===== src/rtl/pulse_counter_pkg.sv =====
// Shared types and default widths for the pulse_counter path.
package pulse_counter_pkg;

    typedef enum logic {
        ST_IDLE  = 1'b0,
        ST_COUNT = 1'b1
    } pc_state_t;

    localparam int DEF_CNT_W  = 16;
    localparam int DEF_GATE_W = 24;

endpackage


===== src/rtl/pulse_gate_timer.sv =====
// Loadable down-counter; o_last marks the final cycle of a gate window.
module pulse_gate_timer #(
    parameter int GATE_W = 24
) (
    input  logic              clk,
    input  logic              rst,
    input  logic              i_load,
    input  logic [GATE_W-1:0] i_len,
    input  logic              i_en,
    output logic              o_last
);

    logic [GATE_W-1:0] r_cnt;

    // Load wins over decrement so a back-to-back window reloads on its last cycle.
    always_ff @(posedge clk) begin
        if (rst) begin
            r_cnt <= '0;
        end else if (i_load) begin
            r_cnt <= i_len;
        end else if (i_en && (r_cnt != '0)) begin
            r_cnt <= r_cnt - GATE_W'(1);
        end
    end

    assign o_last = i_en && (r_cnt == GATE_W'(1));

endmodule


===== src/rtl/pulse_window_counter.sv =====
// Counts i_edge pulses over a programmable gate window; single-shot or continuous.
// Optional build macro PULSE_CNT_SAT_EN: saturate the count instead of wrapping.
import pulse_counter_pkg::*;

module pulse_window_counter #(
    parameter int CNT_W  = DEF_CNT_W,
    parameter int GATE_W = DEF_GATE_W
) (
    input  logic              clk,
    input  logic              rst,
    input  logic              i_edge,
    input  logic              i_start,
    input  logic [GATE_W-1:0] i_gate_len,
    input  logic              i_continuous,
    output logic              o_busy,
    output logic [CNT_W-1:0]  o_count,
    output logic              o_valid,
    output logic              o_ovf
);

    pc_state_t         r_state;
    logic [GATE_W-1:0] r_gate_len;
    logic [CNT_W-1:0]  r_acc;
    logic              r_ovf_acc;
    logic              r_busy;
    logic [CNT_W-1:0]  r_count;
    logic              r_valid;
    logic              r_ovf;

    logic              w_accept;
    logic              w_last;
    logic              w_load;
    logic [GATE_W-1:0] w_load_len;
    logic              w_all_ones;
    logic [CNT_W-1:0]  w_acc_next;
    logic              w_ovf_next;

    assign w_accept   = (r_state == ST_IDLE) && i_start && (i_gate_len != '0);
    assign w_load     = w_accept || (w_last && i_continuous);
    assign w_load_len = w_accept ? i_gate_len : r_gate_len;
    assign w_all_ones = &r_acc;

    pulse_gate_timer #(
        .GATE_W (GATE_W)
    ) u_timer (
        .clk    (clk),
        .rst    (rst),
        .i_load (w_load),
        .i_len  (w_load_len),
        .i_en   (r_state == ST_COUNT),
        .o_last (w_last)
    );

    // Overflow is flagged on the increment attempted from all-ones.
    always_comb begin
        w_acc_next = r_acc;
        w_ovf_next = r_ovf_acc;
        if (i_edge) begin
`ifdef PULSE_CNT_SAT_EN
            if (w_all_ones) begin
                w_ovf_next = 1'b1;
            end else begin
                w_acc_next = r_acc + CNT_W'(1);
            end
`else
            w_acc_next = r_acc + CNT_W'(1);
            if (w_all_ones) begin
                w_ovf_next = 1'b1;
            end
`endif
        end
    end

    always_ff @(posedge clk) begin
        if (rst) begin
            r_state    <= ST_IDLE;
            r_gate_len <= '0;
            r_acc      <= '0;
            r_ovf_acc  <= 1'b0;
            r_busy     <= 1'b0;
            r_count    <= '0;
            r_valid    <= 1'b0;
            r_ovf      <= 1'b0;
        end else begin
            r_valid <= 1'b0;
            case (r_state)
                ST_IDLE: begin
                    if (w_accept) begin
                        r_gate_len <= i_gate_len;
                        r_acc      <= '0;
                        r_ovf_acc  <= 1'b0;
                        r_busy     <= 1'b1;
                        r_state    <= ST_COUNT;
                    end
                end
                ST_COUNT: begin
                    if (w_last) begin
                        r_count   <= w_acc_next;
                        r_ovf     <= w_ovf_next;
                        r_valid   <= 1'b1;
                        r_acc     <= '0;
                        r_ovf_acc <= 1'b0;
                        if (!i_continuous) begin
                            r_busy  <= 1'b0;
                            r_state <= ST_IDLE;
                        end
                    end else begin
                        r_acc     <= w_acc_next;
                        r_ovf_acc <= w_ovf_next;
                    end
                end
                default: r_state <= ST_IDLE;
            endcase
        end
    end

    assign o_busy  = r_busy;
    assign o_count = r_count;
    assign o_valid = r_valid;
    assign o_ovf   = r_ovf;

endmodule

===== config.mk =====
export PLATFORM = asap7
export DESIGN_NAME = pulse_window_counter
export DESIGN_NICKNAME = d
export VERILOG_FILES = /design/src/rtl/pulse_counter_pkg.sv /design/src/rtl/pulse_gate_timer.sv /design/src/rtl/pulse_window_counter.sv
export SDC_FILE = /design/constraint.sdc
export NUM_CORES = 1
export LEC_CHECK = 0
export BUFFER_PORTS_ARGS = -buffer_cell BUFx2_ASAP7_75t_R
export CAP_MARGIN = 20
export CORE_MARGIN = 2
export CORE_UTILIZATION = 40
export CORNER = BC
export DETAILED_ROUTE_END_ITERATION = 6
export GPL_ROUTABILITY_DRIVEN = 0
export GPL_TIMING_DRIVEN = 1
export HOLD_SLACK_MARGIN = 8.0
export PLACE_DENSITY = 0.56
export SLEW_MARGIN = 10
export SYNTH_ARGS = -nofsm -noshare
export SYNTH_HDL_FRONTEND = slang
export SYNTH_SLANG_ARGS = --single-unit
export TNS_END_PERCENT = 10

===== constraint.sdc =====
# times in ps, capacitances in fF
create_clock -name clk -period 255 [get_ports clk]
set_input_delay 12.75 -clock clk [delete_from_list [all_inputs] [get_ports clk]]
set_output_delay 12.75 -clock clk [all_outputs]
set_load 0.5 [all_outputs]

===== asap7_excerpts/config.mk =====
# From asap7/config.mk (excerpt)
# A value set with ?= is a default, which the design's own settings replace.
export DONT_USE_CELLS          = *x1p*_ASAP7* *xp*_ASAP7*
export DONT_USE_CELLS          += SDF* ICG*
export IO_PLACER_H             ?= M4
export IO_PLACER_V             ?= M5
export MIN_ROUTING_LAYER       ?= M2
export MIN_CLK_ROUTING_LAYER   ?= M4
export MAX_ROUTING_LAYER       ?= M7

===== asap7_excerpts/tech.lef =====
# From asap7/lef/asap7_tech_1x_201209.lef (excerpt)
LAYER M2
  TYPE ROUTING ;
  DIRECTION HORIZONTAL ;
  WIDTH 0.018 ;
  PITCH 0.045 0.036 ;
END M2
LAYER M3
  TYPE ROUTING ;
  DIRECTION VERTICAL ;
  PITCH 0.036 ;
  WIDTH 0.018 ;
END M3
LAYER M4
  TYPE ROUTING ;
  DIRECTION HORIZONTAL ;
  PITCH 0.048 ;
  WIDTH 0.024 ;
END M4
LAYER M5
  TYPE ROUTING ;
  DIRECTION VERTICAL ;
  PITCH 0.048 ;
  WIDTH 0.024 ;
END M5
LAYER M6
  TYPE ROUTING ;
  DIRECTION HORIZONTAL ;
  PITCH 0.064 ;
  WIDTH 0.032 ;
END M6
LAYER M7
  TYPE ROUTING ;
  DIRECTION VERTICAL ;
  PITCH 0.064 ;
  WIDTH 0.032 ;
  TYPE ROUTING ;
  DIRECTION VERTICAL ;
END M7
# From asap7/lef/asap7sc7p5t_28_R_1x_220121a.lef (excerpt)
SITE asap7sc7p5t
  CLASS CORE ;
  SIZE 0.054 BY 0.270 ;
END asap7sc7p5t

===== asap7_excerpts/setRC.tcl =====
# From asap7/setRC.tcl (excerpt)
# Resistance in kohm and capacitance in fF, per um of wire. Final timing uses extracted values instead.
set_layer_rc -layer M2 -resistance 4.62311E-02 -capacitance 1.84542E-01
set_layer_rc -layer M3 -resistance 3.63251E-02 -capacitance 1.53955E-01
set_layer_rc -layer M4 -resistance 2.03083E-02 -capacitance 1.89434E-01
set_layer_rc -layer M5 -resistance 1.93005E-02 -capacitance 1.71593E-01
set_layer_rc -layer M6 -resistance 1.18619E-02 -capacitance 1.76146E-01
set_layer_rc -layer M7 -resistance 1.25311E-02 -capacitance 1.47030E-01
set_wire_rc -signal -resistance 3.23151E-02 -capacitance 1.73323E-01
set_wire_rc -clock -resistance 5.13971E-02 -capacitance 1.44549E-01

===== asap7_excerpts/cells.lib =====
/* An excerpt, not the whole library; the values are those that the flow read. Cells: for some kinds
   of gate, the type with the most total area after synthesis of run 1. It also covers part of the
   worst setup path after synthesis of run 1. Some of that path's arcs have their delay table, with
   only the index points near the path's slews and loads. Where several tables fit an arc's edges,
   the slowest sets its delay; tables that set no delay on this path are left out. All files have
   the units and conditions of the first. Everything else is left out. */
/* asap7/lib/NLDM/asap7sc7p5t_AO_RVT_FF_nldm_211120.lib.gz */
library (asap7sc7p5t_AO_RVT_FF_nldm_211120) {
  delay_model : table_lookup;
  capacitive_load_unit (1,ff);
  leakage_power_unit : "1pW";
  time_unit : "1ps";
  voltage_unit : "1V";
  nom_temperature : 0;
  nom_voltage : 0.77;
  operating_conditions (PVT_0P77V_0C) {
    process : 1;
    temperature : 0;
    voltage : 0.77;
  }
  lu_table_template (delay_template_7x7_x1) {
    variable_1 : input_net_transition;
    variable_2 : total_output_net_capacitance;
  }
  cell (AO33x2_ASAP7_75t_R) {
    area : 0.1458;
    pin (Y) {
      direction : output;
      function : "(A1 * A2 * A3) + (B1 * B2 * B3)";
      timing () {
        related_pin : "A1";
        timing_sense : positive_unate;
        timing_type : combinational;
        when : "(A2 * A3 * B1 * !B2 * !B3)";
        cell_rise (delay_template_7x7_x1) {
          index_1 ("20, 40, 80");
          index_2 ("1.44, 2.88");
          values ( \
            "26.5382, 29.6225", \
            "31.6488, 34.7558", \
            "38.5315, 41.672" \
          );
        }
      }
    }
    pin (A1) {
      direction : input;
      capacitance : 0.545852;
      rise_capacitance : 0.540959;
      fall_capacitance : 0.545852;
    }
    pin (A2) {
      direction : input;
      capacitance : 0.48147;
      rise_capacitance : 0.48147;
      fall_capacitance : 0.478782;
    }
    pin (A3) {
      direction : input;
      capacitance : 0.514887;
      rise_capacitance : 0.514887;
      fall_capacitance : 0.511435;
    }
    pin (B1) {
      direction : input;
      capacitance : 0.579361;
      rise_capacitance : 0.578952;
      fall_capacitance : 0.579361;
    }
    pin (B2) {
      direction : input;
      capacitance : 0.521092;
      rise_capacitance : 0.521092;
      fall_capacitance : 0.514242;
    }
    pin (B3) {
      direction : input;
      capacitance : 0.542474;
      rise_capacitance : 0.542474;
      fall_capacitance : 0.534776;
    }
  }
}
/* asap7/lib/NLDM/asap7sc7p5t_INVBUF_RVT_FF_nldm_220122.lib.gz */
library (asap7sc7p5t_INVBUF_RVT_FF_nldm_211120) {
  lu_table_template (delay_template_7x7_x1) {
    variable_1 : input_net_transition;
    variable_2 : total_output_net_capacitance;
  }
  cell (BUFx6f_ASAP7_75t_R) {
    area : 0.1458;
    pin (Y) {
      direction : output;
      function : "A";
      timing () {
        related_pin : "A";
        timing_sense : positive_unate;
        timing_type : combinational;
        cell_rise (delay_template_7x7_x1) {
          index_1 ("5, 10, 20");
          index_2 ("2.88, 5.76, 11.52");
          values ( \
            "11.1796, 12.8783, 15.8158", \
            "12.7552, 14.4453, 17.3573", \
            "15.2904, 17.0001, 19.9247" \
          );
        }
      }
    }
    pin (A) {
      direction : input;
      capacitance : 1.33316;
      rise_capacitance : 1.33316;
      fall_capacitance : 1.32962;
    }
  }
}
/* asap7/lib/NLDM/asap7sc7p5t_OA_RVT_FF_nldm_211120.lib.gz */
library (asap7sc7p5t_OA_RVT_FF_nldm_211120) {
  cell (OA211x2_ASAP7_75t_R) {
    area : 0.11664;
    leakage_power () {
      value : 109.87;
    }
    pin (Y) {
      direction : output;
      function : "(A1 * B * C) + (A2 * B * C)";
    }
    pin (A1) {
      direction : input;
      capacitance : 0.541166;
      rise_capacitance : 0.536639;
      fall_capacitance : 0.541166;
    }
    pin (A2) {
      direction : input;
      capacitance : 0.570419;
      rise_capacitance : 0.570067;
      fall_capacitance : 0.570419;
    }
    pin (B) {
      direction : input;
      capacitance : 0.437017;
      rise_capacitance : 0.437017;
      fall_capacitance : 0.430291;
    }
    pin (C) {
      direction : input;
      capacitance : 0.447261;
      rise_capacitance : 0.447261;
      fall_capacitance : 0.439142;
    }
  }
}
/* asap7/lib/NLDM/asap7sc7p5t_SIMPLE_RVT_FF_nldm_211120.lib.gz */
library (asap7sc7p5t_SIMPLE_RVT_FF_nldm_250407) {
  lu_table_template (delay_template_7x7) {
    variable_1 : input_net_transition;
    variable_2 : total_output_net_capacitance;
  }
  cell (AND3x4_ASAP7_75t_R) {
    area : 0.20412;
    pin (Y) {
      direction : output;
      function : "(A * B * C)";
      timing () {
        related_pin : "B";
        timing_sense : positive_unate;
        timing_type : combinational;
        cell_rise (delay_template_7x7) {
          index_1 ("10, 20");
          index_2 ("2.88, 5.76, 11.52");
          values ( \
            "21.4105, 24.361, 29.2578", \
            "23.5079, 26.4497, 31.3484" \
          );
        }
      }
    }
    pin (A) {
      direction : input;
      capacitance : 1.08526;
      rise_capacitance : 1.08323;
      fall_capacitance : 1.08526;
    }
    pin (B) {
      direction : input;
      capacitance : 1.04071;
      rise_capacitance : 1.04071;
      fall_capacitance : 1.00843;
    }
    pin (C) {
      direction : input;
      capacitance : 1.07619;
      rise_capacitance : 1.07619;
      fall_capacitance : 1.0428;
    }
  }
  cell (AND4x2_ASAP7_75t_R) {
    area : 0.11664;
    pin (Y) {
      direction : output;
      function : "(A * B * C * D)";
      timing () {
        related_pin : "A";
        timing_sense : positive_unate;
        timing_type : combinational;
        cell_rise (delay_template_7x7) {
          index_1 ("10, 20, 40, 80");
          index_2 ("1.44, 2.88, 5.76");
          values ( \
            "25.0184, 28.2908, 33.6164", \
            "27.6553, 30.9214, 36.2378", \
            "32.4996, 35.8135, 41.1713", \
            "39.3412, 42.6134, 47.9713" \
          );
        }
      }
    }
    pin (A) {
      direction : input;
      capacitance : 0.656848;
      rise_capacitance : 0.655768;
      fall_capacitance : 0.656848;
    }
    pin (B) {
      direction : input;
      capacitance : 0.613642;
      rise_capacitance : 0.613642;
      fall_capacitance : 0.602716;
    }
    pin (C) {
      direction : input;
      capacitance : 0.611367;
      rise_capacitance : 0.611367;
      fall_capacitance : 0.600087;
    }
    pin (D) {
      direction : input;
      capacitance : 0.629098;
      rise_capacitance : 0.629098;
      fall_capacitance : 0.616871;
    }
  }
  cell (AND5x2_ASAP7_75t_R) {
    area : 0.2916;
    pin (Y) {
      direction : output;
      function : "(A * B * C * D * E)";
      timing () {
        related_pin : "B";
        timing_sense : positive_unate;
        timing_type : combinational;
        cell_rise (delay_template_7x7) {
          index_1 ("10, 20");
          index_2 ("5.76, 11.52");
          values ( \
            "33.3276, 42.3932", \
            "35.407, 44.4743" \
          );
        }
      }
    }
    pin (A) {
      direction : input;
      capacitance : 1.08663;
      rise_capacitance : 1.08328;
      fall_capacitance : 1.08663;
    }
    pin (B) {
      direction : input;
      capacitance : 1.0386;
      rise_capacitance : 1.0386;
      fall_capacitance : 1.00759;
    }
    pin (C) {
      direction : input;
      capacitance : 1.07039;
      rise_capacitance : 1.07039;
      fall_capacitance : 1.03911;
    }
    pin (D) {
      direction : input;
      capacitance : 1.03709;
      rise_capacitance : 1.03709;
      fall_capacitance : 1.00225;
    }
    pin (E) {
      direction : input;
      capacitance : 1.02537;
      rise_capacitance : 1.02537;
      fall_capacitance : 0.990492;
    }
  }
  cell (NOR2x1_ASAP7_75t_R) {
    area : 0.08748;
    cell_leakage_power : 45.8729;
    leakage_power () {
      value : 45.8729;
    }
    pin (Y) {
      direction : output;
      function : "(!A * !B)";
    }
    pin (A) {
      direction : input;
      capacitance : 1.08944;
      rise_capacitance : 1.05275;
      fall_capacitance : 1.08944;
    }
    pin (B) {
      direction : input;
      capacitance : 1.10419;
      rise_capacitance : 1.10419;
      fall_capacitance : 1.10223;
    }
  }
  cell (NOR2x2_ASAP7_75t_R) {
    area : 0.1458;
    pin (Y) {
      direction : output;
      function : "(!A * !B)";
      timing () {
        related_pin : "B";
        timing_sense : negative_unate;
        timing_type : combinational;
        cell_rise (delay_template_7x7) {
          index_1 ("10, 20, 40, 80");
          index_2 ("2.88, 5.76");
          values ( \
            "9.57951, 13.4041", \
            "12.0381, 16.54", \
            "15.2468, 21.14", \
            "19.5049, 27.2185" \
          );
        }
      }
    }
    pin (A) {
      direction : input;
      capacitance : 2.10831;
      rise_capacitance : 2.03878;
      fall_capacitance : 2.10831;
    }
    pin (B) {
      direction : input;
      capacitance : 2.22658;
      rise_capacitance : 2.22658;
      fall_capacitance : 2.22236;
    }
  }
  cell (XNOR2x2_ASAP7_75t_R) {
    area : 0.16038;
    cell_leakage_power : 154.365;
    leakage_power () {
      value : 154.365;
    }
    pin (Y) {
      direction : output;
      function : "(A * B) + (!A * !B)";
    }
    pin (A) {
      direction : input;
      capacitance : 1.08224;
      rise_capacitance : 1.07583;
      fall_capacitance : 1.08224;
    }
    pin (B) {
      direction : input;
      capacitance : 1.01434;
      rise_capacitance : 1.01434;
      fall_capacitance : 0.918217;
    }
  }
}
/* asap7/lib/NLDM/asap7sc7p5t_SEQ_RVT_FF_nldm_220123.lib */
library (asap7sc7p5t_SEQ_RVT_FF_nldm_220123) {
  lu_table_template (delay_template_7x7) {
    variable_1 : input_net_transition;
    variable_2 : total_output_net_capacitance;
  }
  cell (DFFHQNx1_ASAP7_75t_R) {
    area : 0.2916;
    leakage_power () {
      value : 150.698;
    }
    pin (QN) {
      direction : output;
      function : "IQN";
      timing () {
        related_pin : "CLK";
        timing_sense : non_unate;
        timing_type : rising_edge;
        cell_rise (delay_template_7x7) {
          index_1 ("5, 10");
          index_2 ("2.88, 5.76");
          values ( \
            "42.5329, 51.6495", \
            "44.0722, 53.2093" \
          );
        }
      }
    }
    pin (CLK) {
      direction : input;
      capacitance : 0.52201;
      rise_capacitance : 0.517449;
      fall_capacitance : 0.52201;
    }
    pin (D) {
      direction : input;
      capacitance : 0.62135;
      rise_capacitance : 0.62135;
      fall_capacitance : 0.619256;
    }
    ff (IQN,IQNN) {
      clocked_on : "CLK";
      next_state : "!D";
    }
  }
}

## The excerpt's cells in the synthesized netlist of run 1

Cells by type:

| cell | count | total area (µm²) |
|---|---|---|
| DFFHQNx1 | 85 | 24.786 |
| XNOR2x2 | 21 | 3.368 |
| NOR2x1 | 34 | 2.974 |
| OA211x2 | 23 | 2.683 |
| BUFx6f | 5 | 0.729 |
| AND5x2 | 2 | 0.583 |
| AND3x4 | 1 | 0.204 |
| AO33x2 | 1 | 0.146 |
| NOR2x2 | 1 | 0.146 |
| AND4x2 | 1 | 0.117 |
| types not in the excerpt (26) | 355 | 33.665 |
| total | 529 | 69.401 |

## Slew, load and delay along the worst setup path after synthesis of run 1

Ideal clock, no wire load.

- Kind: reg2reg
- Clock arrival at the launching flip-flop: 0.0 ps

Arcs:

| cell | pins | edges | slew at the input (ps) | fanout | load (fF) | arc delay (ps) | output arrival (ps) |
|---|---|---|---|---|---|---|---|
| DFFHQNx1 | CLK to QN | rise to rise | 0.0 | 5 | 3.66 | 43.5 | 43.5 |
| AND4x2 | A to Y | rise to rise | 30.3 | 4 | 2.88 | 33.4 | 76.9 |
| AND3x4 | B to Y | rise to rise | 16.8 | 1 | 1.33 | 21.3 | 98.1 |
| BUFx6f | A to Y | rise to rise | 8.0 | 10 | 7.28 | 14.6 | 112.7 |
| AND5x2 | B to Y | rise to rise | 10.7 | 4 | 3.59 | 30.0 | 142.8 |
| BUFx6f | A to Y | rise to rise | 18.8 | 10 | 8.23 | 18.0 | 160.7 |
| NOR3x2 | C to Y | rise to fall | 11.9 | 4 | 5.41 | 16.8 | 177.5 |
| NOR2x2 | B to Y | fall to rise | 24.3 | 10 | 5.47 | 17.0 | 194.6 |
| AO33x2 | A1 to Y | rise to rise | 23.0 | 1 | 0.62 | 25.6 | 220.1 |

- Data arrival time: 220.1 ps
- Data required time: 239.7 ps
- Slack: 19.5 ps

==> results of run 1 <==
[power breakdown]
group          total (mW)  internal [mW]  leakage (nW)  switching (mW)
clock network       0.399          0.210          1.91           0.190
logic               0.349          0.187          36.1           0.162
registers           0.572          0.543          13.8          0.0290
[logic make-up (layout without fill, tap and decap cells)]
group	after synthesis	count (layout)
AO/OA/AOI/OAI	141	141
buffers and inverters	82	213
XOR/XNOR	24	24
flip-flops	85	85
AND/OR/NAND/NOR	197	197
[repair_timing]
item,in CTS,in global routing
hold buffers,70,0
hold endpoints to repair,48,0
setup endpoints to repair,0,0
[state kept, by name, indices dropped and copies added, names as in the netlist]
| signal | count |
|---|---|
| o_valid | 1 |
| r_acc | 16 |
| o_count | 16 |
| r_ovf_acc | 1 |
| o_busy | 1 |
| r_gate_len | 24 |
| u_timer.r_cnt | 24 |
| o_ovf | 1 |
| r_state | 1 |
[cells in the mapped netlist (2+ instances only)]
cell / instances
NOR3x1: 2
XNOR2x2: 21
INVx1: 47
OR4x1: 12
XOR2x2: 3
AO221x1: 11
AND5x2: 2
NAND3x1: 2
AO21x1: 28
BUFx6f: 5
NOR2x1: 34
OAI22x1: 6
OA211x2: 23
NAND2x1: 25
AOI211x1: 12
DFFHQNx1: 85
OR5x1: 4
AND5x1: 4
OR3x1: 19
OR2x2: 21
AND2x2: 27
AOI21x1: 19
AND3x1: 27
AND4x1: 14
OA21x2: 24
BUFx2: 22
OAI21x1: 4
AO32x1: 11
BUFx3: 8
[how the worst max path moves through the flow]
stage | start | to | slack (ps) | depth (start not counted)
6_report | u_timer.r_cnt[22] | u_timer.r_cnt[11] | 11 | 7
5_1_grt | u_timer.r_cnt[22] | u_timer.r_cnt[11] | 6 | 7
4_1_cts | u_timer.r_cnt[22] | u_timer.r_cnt[11] | 11 | 7
3_5_place_dp | u_timer.r_cnt[12] | u_timer.r_cnt[16] | 16 | 6
3_3_place_gp | u_timer.r_cnt[22] | u_timer.r_cnt[16] | 20 | 6
2_1_floorplan | u_timer.r_cnt[11] | u_timer.r_cnt[16] | 20 | 8
[critical path, delay by kind of cell (launching register included)]
family	cells	cell delay [ps]
flip-flops	1	50
AO/OA/AOI/OAI	2	37
AND/OR/NAND/NOR	4	117
buffers and inverters	1	24
[area by class of cell]
cell class	instances	area [sq um]	share of cell area [%]
Multi-Input combinational cell	362	39.53	47.73
Tap cell	96	2.799	3.380
Sequential cell	85	24.79	29.93
Clock inverter	3	0.2479	0.2993
Clock buffer	13	1.983	2.394
Timing Repair Buffer	150	11.42	13.79
Inverter	47	2.056	2.482
[metrics by stage]
step / power [mW] / cells
after detailed placement: 0.9126 / 670
after CTS: 1.324 / 756
final: 1.321 / 756
after floorplan: 0.8622 / 529
after global placement: 0.9116 / 670
after global routing: 1.355 / 756
[layer usage]
layer  global-route usage (%)  vias up  share of wire [%]
M1                          -     2126                  -
M2                      16.72     2969                 44
M3                      12.04      279                 45
M4                      2.029       41                8.5
M5                      1.835        0                2.5
M6                          0        0                  0
M7                          0        -                  0
==> metrics.cfg, run 1 <==
[global_routing]
gr-total-overflow = 0
grt_pass1_vias = 4907
grt_max_degree = 49
grt_first_pass_wirelength_um = 2569
track_usage_pct = 6.698

[sta]
slew_viol_final = 0
setup_slack_ps = 10.70
grt_setup_unrepaired = no
min_period_ps = 244.3
setup-violations-final = 0
finClkSkew_ps = 3.800
totalNegativeSetupSlack_ps = 0
relSlewSlack_pct = 70.97
worst_slew_pin_slew_ps = 92.91
hold_viol = 0
hold_slack_ps = 12.00
clock.fmax_ghz = 4.093
period_share_pct = 95.80

[synth]
yosysSeqAreaShare_pct = 35.71
post_synth.cell_area_avg_sq_um = 0.1312
synthAdderAreaFrac_pct = 0
yosys.area.top_type = DFFHQNx1
yosysWarnings = 1
ys_ff_latch = 85
synth-compound-area-share_pct = 24.10
syn_area_sq_um = 69.40
synthArstFlopShare_pct = 0
syn_inst = 529
synth_xor_area_share_pct = 5.546
synth.area.top_cells = DFFHQNx1, XNOR2x2, NOR2x1, OA211x2, AO21x1
synthSimpleGateAreaFrac_pct = 27.31
netlist.area_leader.share_pct = 35.71
synth_nets = 558
yosysUniqueCellTypes = 36
ys.flop_type = DFFHQNx1
synth_comb_area_leader = simple AND/OR/NAND/NOR gates

[clock_network]
post-cts-setup-buffer-count = 0
clockBufferDepth = 2
htreeDepth = 3
cts_buffers = 9
cts_tree = built
root_buffer = BUFx4
cts_resized = 0
clk_latency_ps = 50
clk_pin_slew_ps = 20
clock-sinks = 85

[placement]
port_buffers = 47
place_ws_ps = 16.28
dpl_cell_area_sq_um = 75.48
dpl.hpwl_um = 1167

[setup_path]
endpoint_kind = register
path_cells = AND5x2 -> AND3x4 -> AND5x2 -> BUFx3 -> NOR2x1 -> AO221x1 -> AOI211x1
r2r_slack_ps = 11
required_ps = 291
slowest_stage = DFFHQNx1
reg2regPathDepth = 7
start_kind = register
path_class = reg2reg
arrival_ps = 281
rr_endpoint = u_timer.r_cnt[11]
r2r-start = u_timer.r_cnt[22]
path_max_fanout = 10
crit_path_frequent_cell = AND5x2
slowest_delay_ps = 50

[detailed_routing]
ant_nets = 0
dr.pass1.iters = 4
drc = 0
vias = 5415
wl_per_cell_um = 2.188
viasPerCell = 7.163
drtIter0Drc = 127
m4_length_um = 140
m2Wirelength_um = 732
wl_m3_um = 738
wirelength_um = 1654

[cells_and_area]
final_cell_area_sq_um = 82.81
final_common_cell = BUFx2
drive_gt1_share_pct = 44.55
fin_util_pct = 48.90
syn_to_final_growth_pct = 19.33
antenna_cells = 0
final_cell_mix = BUFx2, DFFHQNx1, INVx1
fillCellCount = 923
nets = 684

[floorplanning]
die_area_sq_um = 294.9
die_x_um = 17.17
std_cell_rows = 48
die_h_um = 17.17
core_sq_um = 169.4
io_pins = 48
initial_utilization_pct = 40.98

[job]
maxCapViolCount = 0

[outcome]
status = finished, final reports clean

[hold_path]
hold_start = i_gate_len[22]
min_path_type = in2reg
whs_endpoint = u_timer.r_cnt[22]
worstHoldPathCells = 4

[pwr]
ir_drop_mv = 4.602
power_leakage_nw = 51.85
powerDensity_nw_per_um2 = 15950

Note: power is estimated with default switching activity, not from simulation.
==> inputs of run 2 (changes only) <==
--- a/config.mk
+++ b/config.mk
@@ -15,6 +15,7 @@
 export GPL_TIMING_DRIVEN = 1
 export HOLD_SLACK_MARGIN = 8.0
 export PLACE_DENSITY = 0.56
+export REMOVE_ABC_BUFFERS = 1
 export SLEW_MARGIN = 10
 export SYNTH_ARGS = -nofsm -noshare
 export SYNTH_HDL_FRONTEND = slang
==> constraint.sdc (replaced) <==
# times in ps, capacitances in fF
create_clock -name clk -period 255 [get_ports clk]
set_input_delay 63.75 -clock clk [delete_from_list [all_inputs] [get_ports clk]]
set_output_delay 63.75 -clock clk [all_outputs]
set_load 0.5 [all_outputs]
==> run 2 against run 1 <==
Net effect:
- global-route usage down 0.24 points
- largest cell class unchanged
- sequential power hardly changed
- final area decreased by 5.7%
- critical endpoint is now u_timer.r_cnt[21]
==> metrics.cfg, run 2 (same netlist as run 1, synthesis figures left out) <==
[outcome]
status = finished, final reports clean

[placement]
dpl_cell_area_sq_um = 76.33  ; +1.1%
place_ws_ps = 5.798  ; -10.48 ps
port_buffers = 47  ; unchanged
dpl.hpwl_um = 1166  ; about the same

[detailed_routing]
drc = 0  ; unchanged
wl_per_cell_um = 2.286  ; +4.5%
m2Wirelength_um = 636  ; -13%
vias = 5065  ; -6.5%
viasPerCell = 7.341  ; +2.5%
dr.pass1.iters = 4  ; unchanged
ant_nets = 0  ; unchanged
m4_length_um = 109  ; -22%
wirelength_um = 1577  ; -4.7%
wl_m3_um = 791  ; +7.2%
drtIter0Drc = 173  ; +36%

[setup_path]
slowest_delay_ps = 52  ; +3 ps
required_ps = 302  ; +11 ps
path_class = reg2reg
slowest_stage = DFFHQNx1
endpoint_kind = register
path_cells = AND4x1 -> AND3x4 -> AND5x2 -> NOR2x1 -> BUFx6f -> AO21x1 -> OA211x2
start_kind = register
arrival_ps = 286  ; +5 ps
path_max_fanout = 7  ; -3
crit_path_start = u_timer.r_cnt[9]
r2r-start = u_timer.r_cnt[9]

[pwr]
swShare_pct = 30.27  ; +1.5 points
powerDensity_nw_per_um2 = 15900  ; -0.31%
p_total_mw = 1.241  ; -6.0%
combPwrFrac_pct = 26.9  ; +0.4 points
p_clk_share_pct = 27.2  ; -3.1 points
p_seq_share_pct = 45.9  ; +2.6 points
power_switching_mw = 0.3757  ; -1.3%
power_leakage_nw = 49.35  ; -4.8%
ir_drop_mv = 5.153  ; +12%
cell_internal_pwr_mw = 0.8655  ; -7.9%

[clock_network]
htreeDepth = 3  ; unchanged
clk_pin_slew_ps = 21  ; about the same
cts_hold_buf = 0  ; -100%
cts_resized = 0  ; unchanged
cts_tree = built
clk_latency_ps = 50  ; about the same
clockBufferDepth = 2  ; unchanged
root_buffer = BUFx4
clock-sinks = 85  ; unchanged
cts_buffers = 9  ; unchanged
post-cts-setup-buffer-count = 0  ; unchanged

[sta]
relSlewSlack_pct = 65.86  ; -5.1 points
setup_slack_ps = 15.83  ; +5.127 ps
grt_setup_unrepaired = no
setup-violations-final = 0  ; unchanged
worst_slew_pin_slew_ps = 109.3  ; +16.35 ps
clock.fmax_ghz = 4.181  ; +2.1%
min_period_ps = 239.2  ; -5.127 ps
period_share_pct = 93.79  ; -2.0 points
slew_viol_final = 0  ; unchanged
hold_viol = 0  ; unchanged
finClkSkew_ps = 4.479  ; +0.6790 ps

[hold_path]
hold_start = i_gate_len[23]
min_path_type = in2reg

[floorplanning]
die_x_um = 17.17  ; unchanged
core_sq_um = 169.4  ; unchanged
die_area_sq_um = 294.9  ; unchanged
die_h_um = 17.17  ; unchanged
initial_utilization_pct = 40.98  ; unchanged
std_cell_rows = 48  ; unchanged
io_pins = 48  ; unchanged

[cells_and_area]
final_common_cell = DFFHQNx1
reg_top3 = r_gate_len x24, u_timer.r_cnt x24
drive_gt1_share_pct = 38.38  ; -6.2 points
antenna_cells = 0  ; unchanged
final_cell_area_sq_um = 78.08  ; -5.7%
nets = 619  ; -9.5%
syn_to_final_growth_pct = 12.50
final_cell_mix = DFFHQNx1, INVx1, BUFx2
fin_util_pct = 46.10  ; -2.8 points
fillCellCount = 856  ; -7.3%

[global_routing]
gr-total-overflow = 0  ; unchanged
grt_pass1_vias = 4736  ; -3.5%
track_usage_pct = 6.455  ; -0.24 points
grt_max_degree = 49  ; unchanged
grt_first_pass_wirelength_um = 2465  ; -4.0%

[job]
maxCapViolCount = 0  ; unchanged

[run 2: changes by cell type in the layout (fill, tap and decap cells not counted), sizes merged]
cell / delta
BUF: -68
INV: +2
[run 2: power groups by stage]
stage,registers [mW],clock network [mW],logic (mW)
3_3_place_gp,0.590,0,0.331
5_1_grt,0.572,0.355,0.347
2_1_floorplan,0.595,0,0.242
6_report,0.570,0.337,0.334
3_5_place_dp,0.590,0,0.331
4_1_cts,0.570,0.340,0.333
[run 2: cell type report]
cell class / count / area [sq um] / share of cell area, %
Multi-Input combinational cell: 362 / 39.53 / 50.63
Sequential cell: 85 / 24.79 / 31.75
Timing Repair Buffer: 85 / 7.159 / 9.169
Tap cell: 96 / 2.799 / 3.585
Inverter: 47 / 2.056 / 2.633
Clock buffer: 10 / 1.356 / 1.737
Clock inverter: 5 / 0.3937 / 0.5042
[run 2: per-layer routing]
layer / part of all wire (%) / vias to the layer above / GRT usage (%)
M1: - / 1995 / -
M2: 40 / 2804 / 14.34
M3: 50 / 230 / 13.24
M4: 6.9 / 34 / 1.937
M5: 2.5 / 2 / 1.606
M6: 0 / 0 / 0
M7: 0 / - / 0
[run 2: worst paths after layout]
kind | depth (start not counted) | to | slack, ps
setup / recovery | 7 | u_timer.r_cnt[21] | 16
setup reg to reg | 7 | u_timer.r_cnt[21] | 16
hold / removal | 3 | r_gate_len[23] | 32
hold reg to reg | 1 | r_gate_len[20] | 40
[run 2: stage by stage]
stage          cells  hold WS (ps)  TNS, ps
3_3_place_gp     675         39.83        0
4_1_cts          690         30.49        0
2_1_floorplan    494         38.14   -71.00
5_1_grt          690         30.30        0
6_report         690         31.62        0
3_5_place_dp     675         39.62        0
[run 2: critical path: cells and delay by family (launching register included)]
family,cells,cell delay (ps)
buf+inv,1,20
compound gates,2,42
simple gates,4,118
flops,1,52
==> inputs of run 3 (changes only) <==
--- a/config.mk
+++ b/config.mk
@@ -14,7 +14,7 @@
 export GPL_ROUTABILITY_DRIVEN = 0
 export GPL_TIMING_DRIVEN = 1
 export HOLD_SLACK_MARGIN = 8.0
-export PLACE_DENSITY = 0.56
+export PLACE_DENSITY = 0.58
 export REMOVE_ABC_BUFFERS = 1
 export SLEW_MARGIN = 10
 export SYNTH_ARGS = -nofsm -noshare
==> constraint.sdc (replaced) <==
# times in ps, capacitances in fF
create_clock -name clk -period 220 [get_ports clk]
set_input_delay 55 -clock clk [delete_from_list [all_inputs] [get_ports clk]]
set_output_delay 55 -clock clk [all_outputs]
set_load 0.5 [all_outputs]
==> run 3 against run 2 <==
Net effect:
- clock skew fell by 1.4 ps
- critical path type unchanged
- register-to-register slack worse by 12 ps
- clock power grew 46%
- combinational power is 35% higher
- wire length is essentially flat
- via count increased by 4.0%
- non-clock buffer count up 70
- utilization is 4.3 points higher
- hold slack gained 2.3 ps
- flip-flop and latch count stayed put
==> metrics.cfg, run 3 (same netlist as run 1, synthesis figures left out) <==
[global_routing]
track_usage_pct = 6.538  ; +0.083 points
grt_pass1_vias = 5132  ; +8.4%
grt_first_pass_wirelength_um = 2530  ; +2.6%
gr-total-overflow = 0  ; unchanged
globalRoutem3Util_pct = 13.98  ; +0.74 points
grt.busiest_layer = M2
m4_usage_pct = 1.466  ; -0.47 points
grt_max_degree = 49  ; unchanged
grt_use_m2_pct = 14.06  ; -0.28 points

[detailed_routing]
drc = 0  ; unchanged
wirelength_um = 1578  ; about the same
drtIter0Drc = 141  ; -18%
ant_nets = 0  ; unchanged
vias = 5268  ; +4.0%
dr.pass1.iters = 4  ; unchanged
wl_per_cell_um = 2.076  ; -9.2%
viasPerCell = 6.932  ; -5.6%

[floorplanning]
std_cell_rows = 48  ; unchanged
io_pins = 48  ; unchanged
die_area_sq_um = 294.9  ; unchanged
initial_utilization_pct = 40.98  ; unchanged
core_sq_um = 169.4  ; unchanged
die_h_um = 17.17  ; unchanged
die_x_um = 17.17  ; unchanged

[setup_path]
r2r-start = u_timer.r_cnt[21]
arrival_ps = 253  ; -33 ps
start_kind = register
crit_path_start = u_timer.r_cnt[21]
path_max_fanout = 6  ; -1
endpoint_kind = register
required_ps = 257  ; -45 ps
path_class = reg2reg

[clock_network]
clock-sinks = 85  ; unchanged
clockBufferDepth = 2  ; unchanged
cts_tree = built
cts_buffers = 9  ; unchanged
htreeDepth = 3  ; unchanged
clk_latency_ps = 49  ; -2 ps
clk_pin_slew_ps = 20  ; about the same
root_buffer = BUFx4

[placement]
port_buffers = 47  ; unchanged
dpl.hpwl_um = 1204  ; +3.2%
dp_cells = 741  ; +9.8%
place_ws_ps = -20.62  ; -26.42 ps

[sta]
clock.fmax_ghz = 4.619  ; +10%
grt_setup_unrepaired = yes
finClkSkew_ps = 3.102  ; -1.376 ps
setup-violations-final = 0  ; unchanged
min_period_ps = 216.5  ; -22.66 ps
slew_viol_final = 0  ; unchanged
hold_viol = 0  ; unchanged
worst_slew_pin_slew_ps = 58.65  ; -50.61 ps
relSlewSlack_pct = 81.67  ; +16 points
setup_slack_ps = 3.489  ; -12.34 ps
period_share_pct = 98.41  ; +4.6 points
totalNegativeSetupSlack_ps = 0  ; unchanged

[pwr]
ir_drop_mv = 5.378  ; +4.4%
powerDensity_nw_per_um2 = 18750  ; +18%
power_leakage_nw = 57.07  ; +16%

[hold_path]
hold_start = i_gate_len[0]
min_path_type = in2reg

[cells_and_area]
syn_to_final_growth_pct = 22.88
final_common_cell = BUFx3
final_cells = 760  ; +10%
drive_gt1_share_pct = 45.18  ; +6.8 points
nets = 689  ; +11%
final_cell_mix = BUFx3, DFFHQNx1, INVx1, BUFx2, NOR2x1
reg_top3 = r_gate_len x24, u_timer.r_cnt x24
antenna_cells = 0  ; unchanged

[job]
maxCapViolCount = 0  ; unchanged

[outcome]
status = finished, final reports clean

## run 3: cell count changes in the layout (fill, tap and decap cells not counted)
cell    before  now
NOR2x1      34   33
INVx3        4    0
BUFx6f       7   13
BUFx3       31   94
NOR2x2       1    2
BUFx12       0    1
BUFx24       1    2
AND4x1      14   13
INVx5        1    0
AND4x2       1    2
BUFx4f       0    4
## run 3: final timing paths
| kind | slack, ps | to | cells after the start |
|---|---|---|---|
| hold reg to reg | 41 | r_gate_len[23] | 1 |
| setup reg to reg | 3 | u_timer.r_cnt[11] | 7 |
| setup / recovery | 3 | u_timer.r_cnt[11] | 7 |
| hold / removal | 34 | r_gate_len[0] | 4 |
## run 3: critical path, stage by stage (launching register included)
cell and delay [ps]:
DFFHQNx1 43, AND5x2 35, AND3x4 22, AND5x2 32
BUFx6f 21, NOR2x2 13, AO221x1 24, AOI211x1 10
## run 3: stage by stage
step                instance area [sq um]  total power, mW  utilization [%]  hold WS (ps)
global route                        85.28            1.639            50.35         31.53
CTS                                 84.90            1.599            50.13         31.52
detailed placement                  82.27            1.120            48.58         40.74
floorplan                           66.37           0.9691                -         38.14
finish                              85.28            1.599            50.35         33.91
global placement                    82.27            1.117            48.58         39.86
## run 3: power breakdown
part | switching, mW | internal [mW] | total (mW)
sequential | 0.0248 | 0.629 | 0.654
clock | 0.211 | 0.281 | 0.492
combinational | 0.202 | 0.250 | 0.452
## run 3: repair_timing
action,CTS,global route
gates cloned,0,0
hold endpoints to repair,0,0
resized for setup,5,2
setup buffers,1,3
setup endpoints to repair,10,11
pin swaps,0,9
hold buffers,0,0
## run 3: layer usage
layer  up-vias  wire (um)
M4          37         92
M1        2135          -
M7           -          0
M2        2884        636
M5           0         44
M6           0          0
M3         212        805
## run 3: cell type report
type                            count  area (sq um)
Fill cell                         889         84.08
Multi-Input combinational cell    362         39.60
Sequential cell                    85         24.79
Timing Repair Buffer              155         13.66
Tap cell                           96         2.799
Clock buffer                       15         2.377
Inverter                           47         2.056
